### src/rtl/uart_pkg.sv
// uart_pkg: shared FSM state encoding and parity-mode constants for the UART receiver
package uart_pkg;

    typedef enum logic [2:0] {IDLE, START, DATA, PARITY, STOP} state_t;

    localparam int PAR_NONE = 0;
    localparam int PAR_EVEN = 1;
    localparam int PAR_ODD  = 2;

endpackage

### src/rtl/uart_bit_sampler.sv
// uart_bit_sampler: line synchroniser, falling-edge detect, bit timer and 3-sample majority vote
module uart_bit_sampler #(
    parameter int DIV = 12
) (
    input  logic clk,
    input  logic rst_n,
    input  logic serial,
    input  logic run,
    output logic fall,
    output logic vote,
    output logic vote_valid,
    output logic bit_end
);
    localparam int HALF = DIV / 2;
    localparam int CW   = $clog2(DIV);

    logic [2:0]    sync;
    logic [CW-1:0] cnt;
    logic [1:0]    smp;
    logic          line;

    assign line       = sync[1];
    assign fall       = sync[2] & ~sync[1];
    assign vote       = (smp[0] & smp[1]) | (smp[0] & line) | (smp[1] & line);
    assign vote_valid = run && cnt == CW'(HALF + 1);
    assign bit_end    = run && cnt == CW'(DIV - 1);

    // two synchroniser flops plus one history flop for edge detection, all idle-high after reset
    always_ff @(posedge clk)
        sync <= !rst_n ? 3'b111 : {sync[1:0], serial};

    // bit timer runs only while a frame is in progress and restarts from zero whenever idle
    always_ff @(posedge clk)
        cnt <= (!rst_n || !run || cnt == CW'(DIV - 1)) ? '0 : cnt + 1'b1;

    // hold the first two mid-bit samples; the third is the live synchronised line
    always_ff @(posedge clk) begin
        if (!rst_n) begin
            smp <= '0;
        end else begin
            if (cnt == CW'(HALF - 1)) smp[0] <= line;
            if (cnt == CW'(HALF))     smp[1] <= line;
        end
    end

endmodule

### src/rtl/uart_rx_cfg.sv
// uart_rx_cfg: configurable UART receiver with majority-vote sampling and a one-word output register
module uart_rx_cfg
    import uart_pkg::*;
#(
    parameter int CLOCK_FREQ  = 50000000,
    parameter int BAUD_RATE   = 4000000,
    parameter int DATA_BITS   = 8,
    parameter int PARITY_MODE = 0,
    parameter int STOP_BITS   = 1
) (
    input  logic                 uart_clock,
    input  logic                 uart_reset,
    input  logic                 uart_d_in,
    output logic [DATA_BITS-1:0] uart_d_out,
    output logic                 uart_valid,
    input  logic                 uart_ready,
    output logic                 uart_parity_err,
    output logic                 uart_frame_err,
    output logic                 uart_overrun
);
    localparam int DIV = CLOCK_FREQ / BAUD_RATE;

    if (DIV < 4) begin : g_div_check
        $error("uart_rx_cfg: CLOCK_FREQ/BAUD_RATE must be at least 4");
    end
    if (DATA_BITS < 5 || DATA_BITS > 9) begin : g_bits_check
        $error("uart_rx_cfg: DATA_BITS must be 5..9");
    end
    if (STOP_BITS < 1 || STOP_BITS > 2) begin : g_stop_check
        $error("uart_rx_cfg: STOP_BITS must be 1 or 2");
    end

    state_t               state, next;
    logic                 fall, vote, vote_valid, bit_end, done;
    logic [3:0]           bit_idx;
    logic [DATA_BITS-1:0] shreg;
    logic                 par_bit, ferr_acc, par_x, perr_now;

    assign par_x    = ^{shreg, par_bit};
    assign perr_now = (PARITY_MODE == PAR_EVEN) ? par_x : (PARITY_MODE == PAR_ODD) ? ~par_x : 1'b0;

    uart_bit_sampler #(.DIV(DIV)) u_sampler (
        .clk        (uart_clock),
        .rst_n      (uart_reset),
        .serial     (uart_d_in),
        .run        (state != IDLE),
        .fall       (fall),
        .vote       (vote),
        .vote_valid (vote_valid),
        .bit_end    (bit_end)
    );

    // frame sequencing; completion fires at the vote of the last stop bit, not at its end
    always_comb begin
        next = state;
        done = 1'b0;
        case (state)
            IDLE:    next = fall ? START : IDLE;
            START:   next = (vote_valid && vote) ? IDLE : bit_end ? DATA : START;
            DATA:    next = (bit_end && bit_idx == 4'(DATA_BITS - 1))
                            ? ((PARITY_MODE != PAR_NONE) ? PARITY : STOP) : DATA;
            PARITY:  next = bit_end ? STOP : PARITY;
            STOP: begin
                done = vote_valid && bit_idx == 4'(STOP_BITS - 1);
                next = done ? IDLE : STOP;
            end
            default: next = IDLE;
        endcase
    end

    // state register
    always_ff @(posedge uart_clock)
        state <= !uart_reset ? IDLE : next;

    // bit index, LSB-first data shift, parity capture and stop-bit error accumulation
    always_ff @(posedge uart_clock) begin
        if (!uart_reset) begin
            bit_idx  <= '0;
            shreg    <= '0;
            par_bit  <= 1'b0;
            ferr_acc <= 1'b0;
        end else begin
            bit_idx  <= (next != state) ? '0
                      : (bit_end && (state == DATA || state == STOP)) ? bit_idx + 4'd1 : bit_idx;
            shreg    <= (state == DATA && vote_valid) ? {vote, shreg[DATA_BITS-1:1]} : shreg;
            par_bit  <= (state == PARITY && vote_valid) ? vote : par_bit;
            ferr_acc <= (state == START) ? 1'b0
                      : (state == STOP && vote_valid && !vote) ? 1'b1 : ferr_acc;
        end
    end

    // output register: load when empty or being drained, otherwise drop the word and flag overrun
    always_ff @(posedge uart_clock) begin
        if (!uart_reset) begin
            uart_d_out      <= '0;
            uart_valid      <= 1'b0;
            uart_parity_err <= 1'b0;
            uart_frame_err  <= 1'b0;
            uart_overrun    <= 1'b0;
        end else begin
            uart_overrun <= done && uart_valid && !uart_ready;
            if (done && (!uart_valid || uart_ready)) begin
                uart_d_out      <= shreg;
                uart_parity_err <= perr_now;
                uart_frame_err  <= ferr_acc | ~vote;
                uart_valid      <= 1'b1;
            end else if (uart_ready) begin
                uart_valid <= 1'b0;
            end
        end
    end

endmodule
### config.mk
export PLATFORM = asap7
export DESIGN_NAME = uart_rx_cfg
export DESIGN_NICKNAME = d
export VERILOG_FILES = /design/src/rtl/uart_pkg.sv /design/src/rtl/uart_bit_sampler.sv /design/src/rtl/uart_rx_cfg.sv
export SDC_FILE = /design/constraint.sdc
export NUM_CORES = 1
export LEC_CHECK = 0
export BUFFER_PORTS_ARGS = -buffer_cell BUFx2_ASAP7_75t_R
export CAP_MARGIN = 20
export CORE_UTILIZATION = 37
export CORNER = BC
export CTS_CLUSTER_DIAMETER = 20
export CTS_CLUSTER_SIZE = 25
export DETAILED_ROUTE_END_ITERATION = 10
export SYNTH_ARGS = -nofsm -noshare
export SYNTH_HDL_FRONTEND = slang
export SYNTH_HIERARCHICAL = 1
export SYNTH_MINIMUM_KEEP_SIZE = 0
export SYNTH_SLANG_ARGS = --single-unit
### constraint.sdc
# times in ps, capacitances in fF
create_clock -name uart_clock -period 300 [get_ports uart_clock]
set_input_delay 60 -clock uart_clock [delete_from_list [all_inputs] [get_ports uart_clock]]
set_output_delay 60 -clock uart_clock [all_outputs]
set_load 2 [all_outputs]
==> metrics.csv, run 1 <==
stage;metric;value;unit
synth;synthTopCellsByCount;DFFHQNx1, INVx1, NAND2x1;
place;place.gp.congestion;0.527;
critical_path;worstPathMaxFanout;16;
routing;post_drt_wl_per_cell;1.31;µm
sta;hold_viol_final;0;
critical_path;worstPathArrival;274;ps
sta;final-setup-viol-count;0;
synth;yosysTopAreaCellShare;42.4;%
synth;ys_ff_latch;36;
synth;ys.flop_type;DFFHQNx1;
critical_path;start_kind;register;
global_route;grt_max_degree;32;
floorplan;die_h;10.2;µm
final_layout;nFillCells;325;
sta;period_minus_slack;242;ps
sta;slew_headroom;70.1;%
routing;dr_total_vias;1572;
sta;tns;0;ps
synth;synthesis.nets;197;
routing;m3_length;157;µm
pwr;power_density;12000;mW/mm²
floorplan;die_x;10.2;µm
sta;finalCritPeriodShare;80.8;%
routing;drt-initial-drc-count;52;
critical_path;required;331;ps
synth;ys_seq_area_share;42.4;%
critical_path;path_buf_inv;1;
place;dp.final_hpwl;240;µm
floorplan;core;66.0;µm²
pwr;ir_drop;2470;µV
synth;synthCells;193;
sta;hold_slack;27.6;ps
routing;dr_wl_m4;34;µm
floorplan;ioPinCount;16;
global_route;grt-ovfl-total;0;
floorplan;start_util;37.5;%
clocking;clockBufferDepth;2;
clocking;cts.htree.levels;2;
clocking;cts_tree;built;
global_route;grtUsageTotal;4.51;%
routing;drc;0;
sta;clock-skew-final;2.90;ps
final_layout;fin_cells;267;
routing;via_per_inst;5.89;
min_path;worstHoldPathType;input port to register;
clocking;cts_sinks;36;
routing;wirelength;350;µm
synth;synth_area;24.8;µm²
global_route;grt_pass1_vias;1463;
final_layout;fin_area;27.4;µm²
sta;rsz0062_at_grt;false;
synth;yosys_warnings;33;
run;drv_cap;0;
routing;m2_length;147;µm
synth;synth_cell_types;33;
final_layout;drive_gt1_share;31.9;%
critical_path;critPathCaptureType;register;
place;place_inst;259;
floorplan;std_cell_rows;30;
clocking;cts_buffers;5;
place;place_area;26.4;µm²
clocking;path_clk_slew;26;ps
routing;firstDrtPassIters;3;
clocking;cts-resized-gates;0;
routing;antenna_left;0;
final_layout;n_antenna_cell;0;
clocking;post-cts-setup-buffer-count;0;
floorplan;die_area;104;µm²
final_layout;area_growth;10.5;%
synth;synth_area_leaders;DFFHQNx1, OA211x2, NAND2x1, INVx1, AND3x1;
critical_path;path_delay_family;simple AND/OR/NAND/NOR gates;
clocking;holdBufCountCts;0;
sta;worstMarginPinSlew;95.8;ps
critical_path;critical_path_class;register to register;
clocking;clkLatencyLatePin;39;ps
synth;avgSynthCellArea;0.128;µm²
sta;clock.fmax;4.13;GHz
critical_path;cp_cell_sequence;NOR2x1 > AND3x1 > AND2x2 > INVx1 > OR4x1 > NAND2x1 > OA211x2;
global_route;grt_pass1_wl;595;µm
pwr;p_total;0.000328;W
outcome;outcome;complete, no violations;
critical_path;crit_slowest_cell;OR4x1;
clocking;cts.root.buffer_cell;BUFx2;
pwr;p_leak;17.0;nW
synth;synth_area_leader_cell;DFFHQNx1;
place;io_buffers;14;
critical_path;slowest_delay;63;ps
final_layout;fin_nets;210;
sta;slew_violations;0;
synth;synthArstFlopShare;0;%
[area by class of cell]
class | instances | area (µm²) | share of cell area (%)
multi-input cells | 106 | 11.1 | 40.5
repair buffers | 18 | 1.37 | 5.01
inverters | 38 | 1.69 | 6.18
clock buffers | 7 | 0.831 | 3.04
well taps | 60 | 1.75 | 6.39
clock inverters | 1 | 0.102 | 0.373
flip-flops and latches | 36 | 10.5 | 38.4
tie cells | 1 | 0.0437 | 0.160
[metrics by stage]
stage               setup WS (ps)  utilization [%]
detailed placement           58.3             40.0
finish                       57.7             41.4
floorplan                    75.8                -
global placement             61.3             40.0
global route                 46.5             41.4
CTS                          58.2             41.4
[worst register-to-register path, stage by stage, from the launching register on]
cell	delay [ps]
DFFHQNx1	53
NOR2x1	24
AND3x1	22
AND2x2	20
INVx1	11
OR4x1	63
NAND2x1	21
OA211x2	22
[path summary, 6_finish.rpt]
check | from | endpoint | slack [ps] | depth (start not counted)
setup / recovery | u_sampler/cnt[0] | shreg[3] | 58 | 7
hold / removal | uart_d_in | u_sampler/sync[0] | 28 | 3
hold reg to reg | u_sampler/sync[0] | u_sampler/sync[1] | 31 | 1
setup reg to reg | u_sampler/cnt[0] | shreg[3] | 58 | 7
[cells by family after synthesis]
logic type / Yosys count / share of synthesized area [%]
AOI/OAI and AO/OA: 33 / 15.7
xor gates and xnor gates: 3 / 2.00
adders and majority gates: 1 / 0.530
buffers and inverters: 50 / 12.7
DFF: 36 / 42.4
other: 1 / 0.177
and+or+nand+nor: 69 / 26.5
[flip-flops by register name, indices dropped and copies added (netlist names), 2 cells and up]
register and flops:
bit_idx 4, u_sampler/cnt 4, shreg 8, u_sampler/smp 2, uart_d_out 8, u_sampler/sync 3, state 3
[layout by cell type, fill, tap and decap left out, types with 3 or more instances in the layout]
master     n
AND3x1     9
BUFx3      4
AND2x2     4
OA21x2     5
OR4x1      4
BUFx2     19
OR5x1      3
NAND2x1   26
INVx1     36
OA211x2   22
DFFHQNx1  36
NOR2x1     6
AND4x1     6
OR3x1      4
[routing by layer]
metal	vias up	track usage (%)	share of wire, %
M7	-	0	0
M6	0	0	0
M5	0	1.93	3.1
M4	8	1.94	9.7
M3	65	8.58	45
M2	838	9.72	42
M1	661	-	-
[report_power, final]
| group | total, W | switching, W | internal [W] |
|---|---|---|---|
| clock network | 0.000136 | 0.0000659 | 0.0000705 |
| registers | 0.000181 | 0.000000873 | 0.000181 |
| logic | 0.00000995 | 0.00000673 | 0.00000321 |
| total | 0.000328 | 0.0000735 | 0.000254 |
(Power assumes the default switching activity.)
==> inputs of run 2 (changes only) <==
==> constraint.sdc (replaced) <==
# times in ps, capacitances in fF
create_clock -name uart_clock -period 250 [get_ports uart_clock]
set_input_delay 50 -clock uart_clock [delete_from_list [all_inputs] [get_ports uart_clock]]
set_output_delay 50 -clock uart_clock [all_outputs]
set_load 2 [all_outputs]
==> run 2 against run 1 <==
Sequential cell count is the same. Maximum frequency up 11%. Design area grew 0.32%.
==> metrics.csv, run 2 (same netlist as run 1, synthesis figures left out) <==
stage;metric;value;unit;change
floorplan;die_area;104;µm²;unchanged
critical_path;path_buf_inv;1;;unchanged
sta;slew_headroom;76.3;%;+6.2 points
final_layout;largest_registers;shreg x8, uart_d_out x8;;
floorplan;std_cell_rows;30;;unchanged
global_route;grt_max_degree;32;;unchanged
floorplan;die_h;10.2;µm;unchanged
outcome;outcome;complete, no violations;;
place;dp.final_hpwl;256;µm;+6.7%
pwr;cellInternalPower;0.000279;W;+9.9%
routing;via_per_inst;5.73;;-2.7%
clocking;cts_tree;built;;
min_path;worstHoldPathType;input port to register;;
routing;post_drt_wl_per_cell;1.34;µm;+2.3%
sta;clock.fmax;4.60;GHz;+11%
critical_path;path_delay_family;simple AND/OR/NAND/NOR gates;;
pwr;clkPwrFrac;35.7;%;-5.9 points
global_route;grt_pass1_wl;616;µm;+3.5%
pwr;pwr-share-seq;60.9;%;+5.5 points
routing;antenna_left;0;;unchanged
floorplan;ioPinCount;16;;unchanged
critical_path;timing.rr.end;uart_d_out[6];;
final_layout;area_growth;10.8;%;
min_path;min-delay-start;uart_d_in;;
critical_path;required;279;ps;-52 ps
sta;rsz0062_at_grt;false;;
critical_path;crit_slowest_cell;DFFHQNx1;;
run;drv_cap;0;;unchanged
floorplan;die_x;10.2;µm;unchanged
pwr;p_sw;0.0000778;W;+6.0%
place;io_buffers;14;;unchanged
clocking;clockBufferDepth;2;;unchanged
pwr;ir_drop;2870;µV;+16%
pwr;combPwrFrac;3.4;%;+0.4 points
final_layout;fin_nets;214;;+1.9%
routing;drt-initial-drc-count;55;;+5.8%
routing;dr_total_vias;1547;;-1.6%
clocking;cts-resized-gates;0;;unchanged
sta;worstMarginPinSlew;75.9;ps;-19.9 ps
min_path;holdPathStages;3;;unchanged
final_layout;n_antenna_cell;0;;unchanged
clocking;holdBufCountCts;0;;unchanged
routing;firstDrtPassIters;2;;-1
final_layout;drive_gt1_share;32.9;%;+0.97 points
critical_path;start_kind;register;;
min_path;hold_path_end;u_sampler/sync[0];;
clocking;cts.root.buffer_cell;BUFx2;;
floorplan;core;66.0;µm²;unchanged
routing;drc;0;;unchanged
critical_path;r2r_cells;8;;+1
floorplan;start_util;37.5;%;unchanged
clocking;path_clk_slew;23;ps;-3 ps
clocking;cts_buffers;5;;unchanged
clocking;cts_sinks;36;;unchanged
global_route;grt-ovfl-total;0;;unchanged
sta;tns;0;ps;unchanged
critical_path;worstPathArrival;247;ps;-27 ps
critical_path;worstPathMaxFanout;18;;+2
sta;clock-skew-final;3.29;ps;+0.396 ps
pwr;p_total;0.000357;W;+9.0%
final_layout;nFillCells;338;;+4.0%
sta;finalCritPeriodShare;87.0;%;+6.2 points
global_route;grt_pass1_vias;1445;;-1.2%
sta;hold_viol_final;0;;unchanged
clocking;clkLatencyLatePin;38;ps;about the same
sta;period_minus_slack;217;ps;-24.9 ps
sta;slew_violations;0;;unchanged
pwr;p_sw_share;21.8;%;-0.63 points
final_layout;mostFrequentLayoutCells;INVx1, DFFHQNx1, NAND2x1, OA211x2, BUFx2;;
critical_path;slowest_delay;53;ps;-10 ps
pwr;p_leak;17.2;nW;+1.5%
sta;final-setup-viol-count;0;;unchanged
critical_path;r2r-start;u_sampler/cnt[0];;
critical_path;crit_top_cell;NAND2x1;;
critical_path;cp_cell_sequence;NOR2x1 > AND3x1 > AND2x2 > NAND2x1 > OR5x1 > BUFx3 > NAND2x1 > OA211x2;;
critical_path;critPathCaptureType;register;;
place;place.gp.congestion;0.540;;+2.5%
final_layout;regArea;10.5;µm²;unchanged
critical_path;reg2reg_slack;33;ps;-25 ps
pwr;power_density;13000;mW/mm²;+8.7%
clocking;cts.htree.levels;2;;unchanged
final_layout;multi_input_area;11.1;µm²;unchanged
routing;wirelength;362;µm;+3.4%
clocking;post-cts-setup-buffer-count;0;;unchanged
global_route;grtUsageTotal;4.66;%;+0.15 points
critical_path;critical_path_class;register to register;;
## run 2: layout make-up
cell class	instances	share of cell area [%]
Timing Repair Buffer	22	6.27
Clock buffer	7	2.44
Sequential cell	36	38.2
Tie cell	1	0.159
Tap cell	60	6.37
Multi-Input combinational cell	106	40.4
Inverter	38	6.16
## run 2: stage by stage
stage          cell area, µm²  std cells  util (%)  worst slack, ps  hold WS (ps)
2_1_floorplan            24.8        193         -             25.8          30.4
3_3_place_gp             26.8        263      40.6             35.4          30.7
3_5_place_dp             26.8        263      40.6             34.5          30.7
4_1_cts                  27.5        270      41.6             34.9          18.6
5_1_grt                  27.5        270      41.6             27.0          17.8
6_report                 27.5        270      41.6             32.6          20.1
## run 2: worst max path at each step
stage	start	cells after the start	end
CTS	u_sampler/cnt[0]	7	bit_idx[1]
global route	u_sampler/cnt[0]	7	bit_idx[1]
global placement	u_sampler/cnt[0]	7	bit_idx[0]
finish	u_sampler/cnt[0]	8	uart_d_out[6]
floorplan	state[2]	8	bit_idx[3]
detailed placement	u_sampler/cnt[0]	7	bit_idx[1]
## run 2: power by group through the flow
stage / Combinational, W / Clock [W] / Sequential [W]
detailed placement: 0.0000121 / 0 / 0.000227
global placement: 0.0000121 / 0 / 0.000227
floorplan: 0.0000108 / 0 / 0.000227
finish: 0.0000120 / 0.000128 / 0.000218
CTS: 0.0000121 / 0.000131 / 0.000218
global route: 0.0000127 / 0.000136 / 0.000218
## run 2: metal layers
layer,GRT usage (%),routed length (µm),vias up
M1,-,-,668
M2,10.8,162,817
M3,8.39,160,55
M4,1.94,28,7
M5,1.85,10,0
M6,0,0,0
M7,0,0,-
## run 2: tightest hold or removal path, cell delays in order
cell and delay (ps):
BUFx2 10, INVx1 5, NAND2x1 5
==> inputs of run 3 (changes only) <==
--- a/config.mk
+++ b/config.mk
@@ -12,6 +12,8 @@
 export CTS_CLUSTER_DIAMETER = 20
 export CTS_CLUSTER_SIZE = 25
 export DETAILED_ROUTE_END_ITERATION = 10
+export SKIP_LAST_GASP = 1
+export SLEW_MARGIN = 40
 export SYNTH_ARGS = -nofsm -noshare
 export SYNTH_HDL_FRONTEND = slang
 export SYNTH_HIERARCHICAL = 1
==> constraint.sdc (replaced) <==
# times in ps, capacitances in fF
create_clock -name uart_clock -period 208 [get_ports uart_clock]
set_input_delay 41.6 -clock uart_clock [delete_from_list [all_inputs] [get_ports uart_clock]]
set_output_delay 41.6 -clock uart_clock [all_outputs]
set_load 2 [all_outputs]
==> run 3 against run 2 <==
Critical path depth shrank 1. Via count grew 2.7%. Worst setup slack lost 23 ps. Clock skew is essentially flat. Combinational power grew 37%. Design area grew 2.9%. Sequential share of layout area shrank 1.1 points. Wire length grew 1.1%. Sequential power grew 20%. Register-to-register slack lost 23 ps.
==> metrics.csv, run 3 (same netlist as run 1, synthesis figures left out) <==
stage;metric;value;unit;change
outcome;outcome;complete, no violations;;
sta;hold_viol_final;0;;unchanged
routing;topRoutingLayerUsed;M5;;
final_layout;largest_registers;shreg x8, uart_d_out x8;;
global_route;grt_pass1_wl;624;µm;+1.3%
global_route;grt_pass1_vias;1519;;+5.1%
critical_path;reg2reg_slack;10;ps;-23 ps
sta;clock-skew-final;3.30;ps;+0.00815 ps
floorplan;die_x;10.2;µm;unchanged
critical_path;crit_slowest_cell;DFFHQNx1;;
place;place_area;27.6;µm²;+3.0%
global_route;grtUsageTotal;4.77;%;+0.11 points
routing;dr_total_vias;1589;;+2.7%
critical_path;timing.rr.end;bit_idx[3];;
sta;finalCritPeriodShare;95.3;%;+8.4 points
pwr;pwr-share-seq;61.4;%;+0.5 points
critical_path;cp_cell_sequence;AND3x1 > INVx2 > AND4x2 > NAND2x1 > OR4x1 > XOR2x2 > AND3x1;;
final_layout;nFillCells;319;;-5.6%
final_layout;n_antenna_cell;0;;unchanged
floorplan;core;66.0;µm²;unchanged
clocking;clkLatencyLatePin;38;ps;about the same
min_path;min-delay-start;uart_d_in;;
final_layout;fin_nets;220;;+2.8%
final_layout;fin_util;42.8;%;+1.2 points
critical_path;path_buf_inv;1;;unchanged
critical_path;r2r_cells;7;;-1
sta;clock.fmax;5.04;GHz;+9.6%
critical_path;worstSetupPathDepth;7;;-1
pwr;power_density;15100;mW/mm²;+16%
routing;firstDrtPassIters;2;;unchanged
clocking;clockBufferDepth;2;;unchanged
global_route;grt_max_degree;31;;-3.1%
min_path;worstHoldPathType;input port to register;;
floorplan;die_area;104;µm²;unchanged
sta;tns;0;ps;unchanged
critical_path;r2r-start;state[1];;
routing;dr_wl_m4;19;µm;-32%
routing;wirelength;366;µm;+1.1%
clocking;cts_buffers;5;;unchanged
sta;fin_ws;9.67;ps;-22.9 ps
final_layout;area_growth;14.1;%;
sta;hold_slack;10.3;ps;-9.79 ps
pwr;cellInternalPower;0.000324;W;+16%
pwr;p_sw;0.000101;W;+30%
routing;post_drt_wl_per_cell;1.32;µm;-1.5%
critical_path;slowest_delay;43;ps;-10 ps
critical_path;path_delay_family;simple AND/OR/NAND/NOR gates;;
clocking;cts-resized-gates;0;;unchanged
clocking;cts.root.buffer_cell;BUFx2;;
final_layout;drive_gt1_share;36.9;%;+4.0 points
pwr;p_leak;18.4;nW;+7.1%
final_layout;final_common_cell;DFFHQNx1;;
critical_path;critPathCaptureType;register;;
clocking;cts.htree.levels;2;;unchanged
global_route;grt-ovfl-total;0;;unchanged
critical_path;worstPathArrival;228;ps;-19 ps
clocking;path_clk_slew;25;ps;+3 ps
clocking;post-cts-setup-buffer-count;0;;unchanged
critical_path;crit_top_cell;AND3x1;;
critical_path;start_kind;register;;
clocking;cts_tree;built;;
sta;slew_violations;0;;unchanged
sta;rsz0062_at_grt;false;;
floorplan;die_h;10.2;µm;unchanged
clocking;cts_sinks;36;;unchanged
place;place_ws;10.1;ps;-24.4 ps
clocking;holdBufCountCts;0;;unchanged
routing;m2_length;162;µm;unchanged
critical_path;worstPathMaxFanout;6;;-12
critical_path;critPathLaunch;state[1];;
pwr;combPwrFrac;3.9;%;+0.5 points
routing;via_per_inst;5.74;;+0.12%
pwr;ir_drop;3550;µV;+24%
routing;antenna_left;0;;unchanged
critical_path;endpoint;bit_idx[3];;
floorplan;start_util;37.5;%;unchanged
final_layout;fin_area;28.3;µm²;+2.9%
routing;drc;0;;unchanged
final_layout;mostFrequentLayoutCells;DFFHQNx1, INVx1, NAND2x1, OA211x2, BUFx2;;
place;place.gp.congestion;0.567;;+4.9%
sta;slew_headroom;82.1;%;+5.8 points
floorplan;std_cell_rows;30;;unchanged
place;dp.final_hpwl;264;µm;+3.0%
critical_path;critical_path_class;register to register;;
routing;m3_length;171;µm;+6.9%
critical_path;required;238;ps;-41 ps
run;drv_cap;0;;unchanged
floorplan;ioPinCount;16;;unchanged
pwr;p_sw_share;23.8;%;+2.0 points
place;io_buffers;14;;unchanged
routing;drt-initial-drc-count;39;;-29%
pwr;clkPwrFrac;34.7;%;-1.0 points
sta;period_minus_slack;198;ps;-19.1 ps
sta;worstMarginPinSlew;57.4;ps;-18.5 ps
sta;final-setup-viol-count;0;;unchanged
-- run 3: worst min path at each step --
stage / to / slack [ps] / cells after the start
finish: u_sampler/sync[0] / 10 / 3
global route: u_sampler/sync[0] / 7 / 3
CTS: u_sampler/sync[0] / 9 / 3
detailed placement: u_sampler/sync[1] / 31 / 1
global placement: u_sampler/sync[1] / 31 / 1
floorplan: u_sampler/sync[1] / 30 / 1
-- run 3: routing by layer --
layer	vias to the layer above	track usage, %
M7	-	0
M6	0	0
M5	0	2.10
M4	11	1.90
M3	43	8.98
M2	852	10.5
M1	683	-
-- run 3: power by group through the flow --
stage          registers (W)  logic [W]  clock network (W)
2_1_floorplan       0.000272  0.0000132                  0
3_3_place_gp        0.000272  0.0000165                  0
3_5_place_dp        0.000272  0.0000165                  0
4_1_cts             0.000261  0.0000165           0.000151
5_1_grt             0.000262  0.0000174           0.000159
6_report            0.000261  0.0000164           0.000148
-- run 3: stage by stage --
step	power, W	cells
finish	0.000426	277
CTS	0.000429	277
global route	0.000438	277
detailed placement	0.000289	269
global placement	0.000289	269
floorplan	0.000285	193
-- run 3: final cells by class --
class / instances / area [µm²] / area share, %
Clock inverter: 1 / 0.0729 / 0.258
Clock buffer: 7 / 0.598 / 2.12
Inverter: 38 / 1.72 / 6.09
Multi-Input combinational cell: 106 / 11.2 / 39.7
Tie cell: 1 / 0.0437 / 0.155
Sequential cell: 36 / 10.5 / 37.2
Tap cell: 60 / 1.75 / 6.19
Timing Repair Buffer: 28 / 2.36 / 8.36
-- run 3: tightest hold or removal path, delay by kind of cell --
| kind | cells | cell delay [ps] |
|---|---|---|
| buf+inv | 2 | 15 |
| simple gates | 1 | 5 |
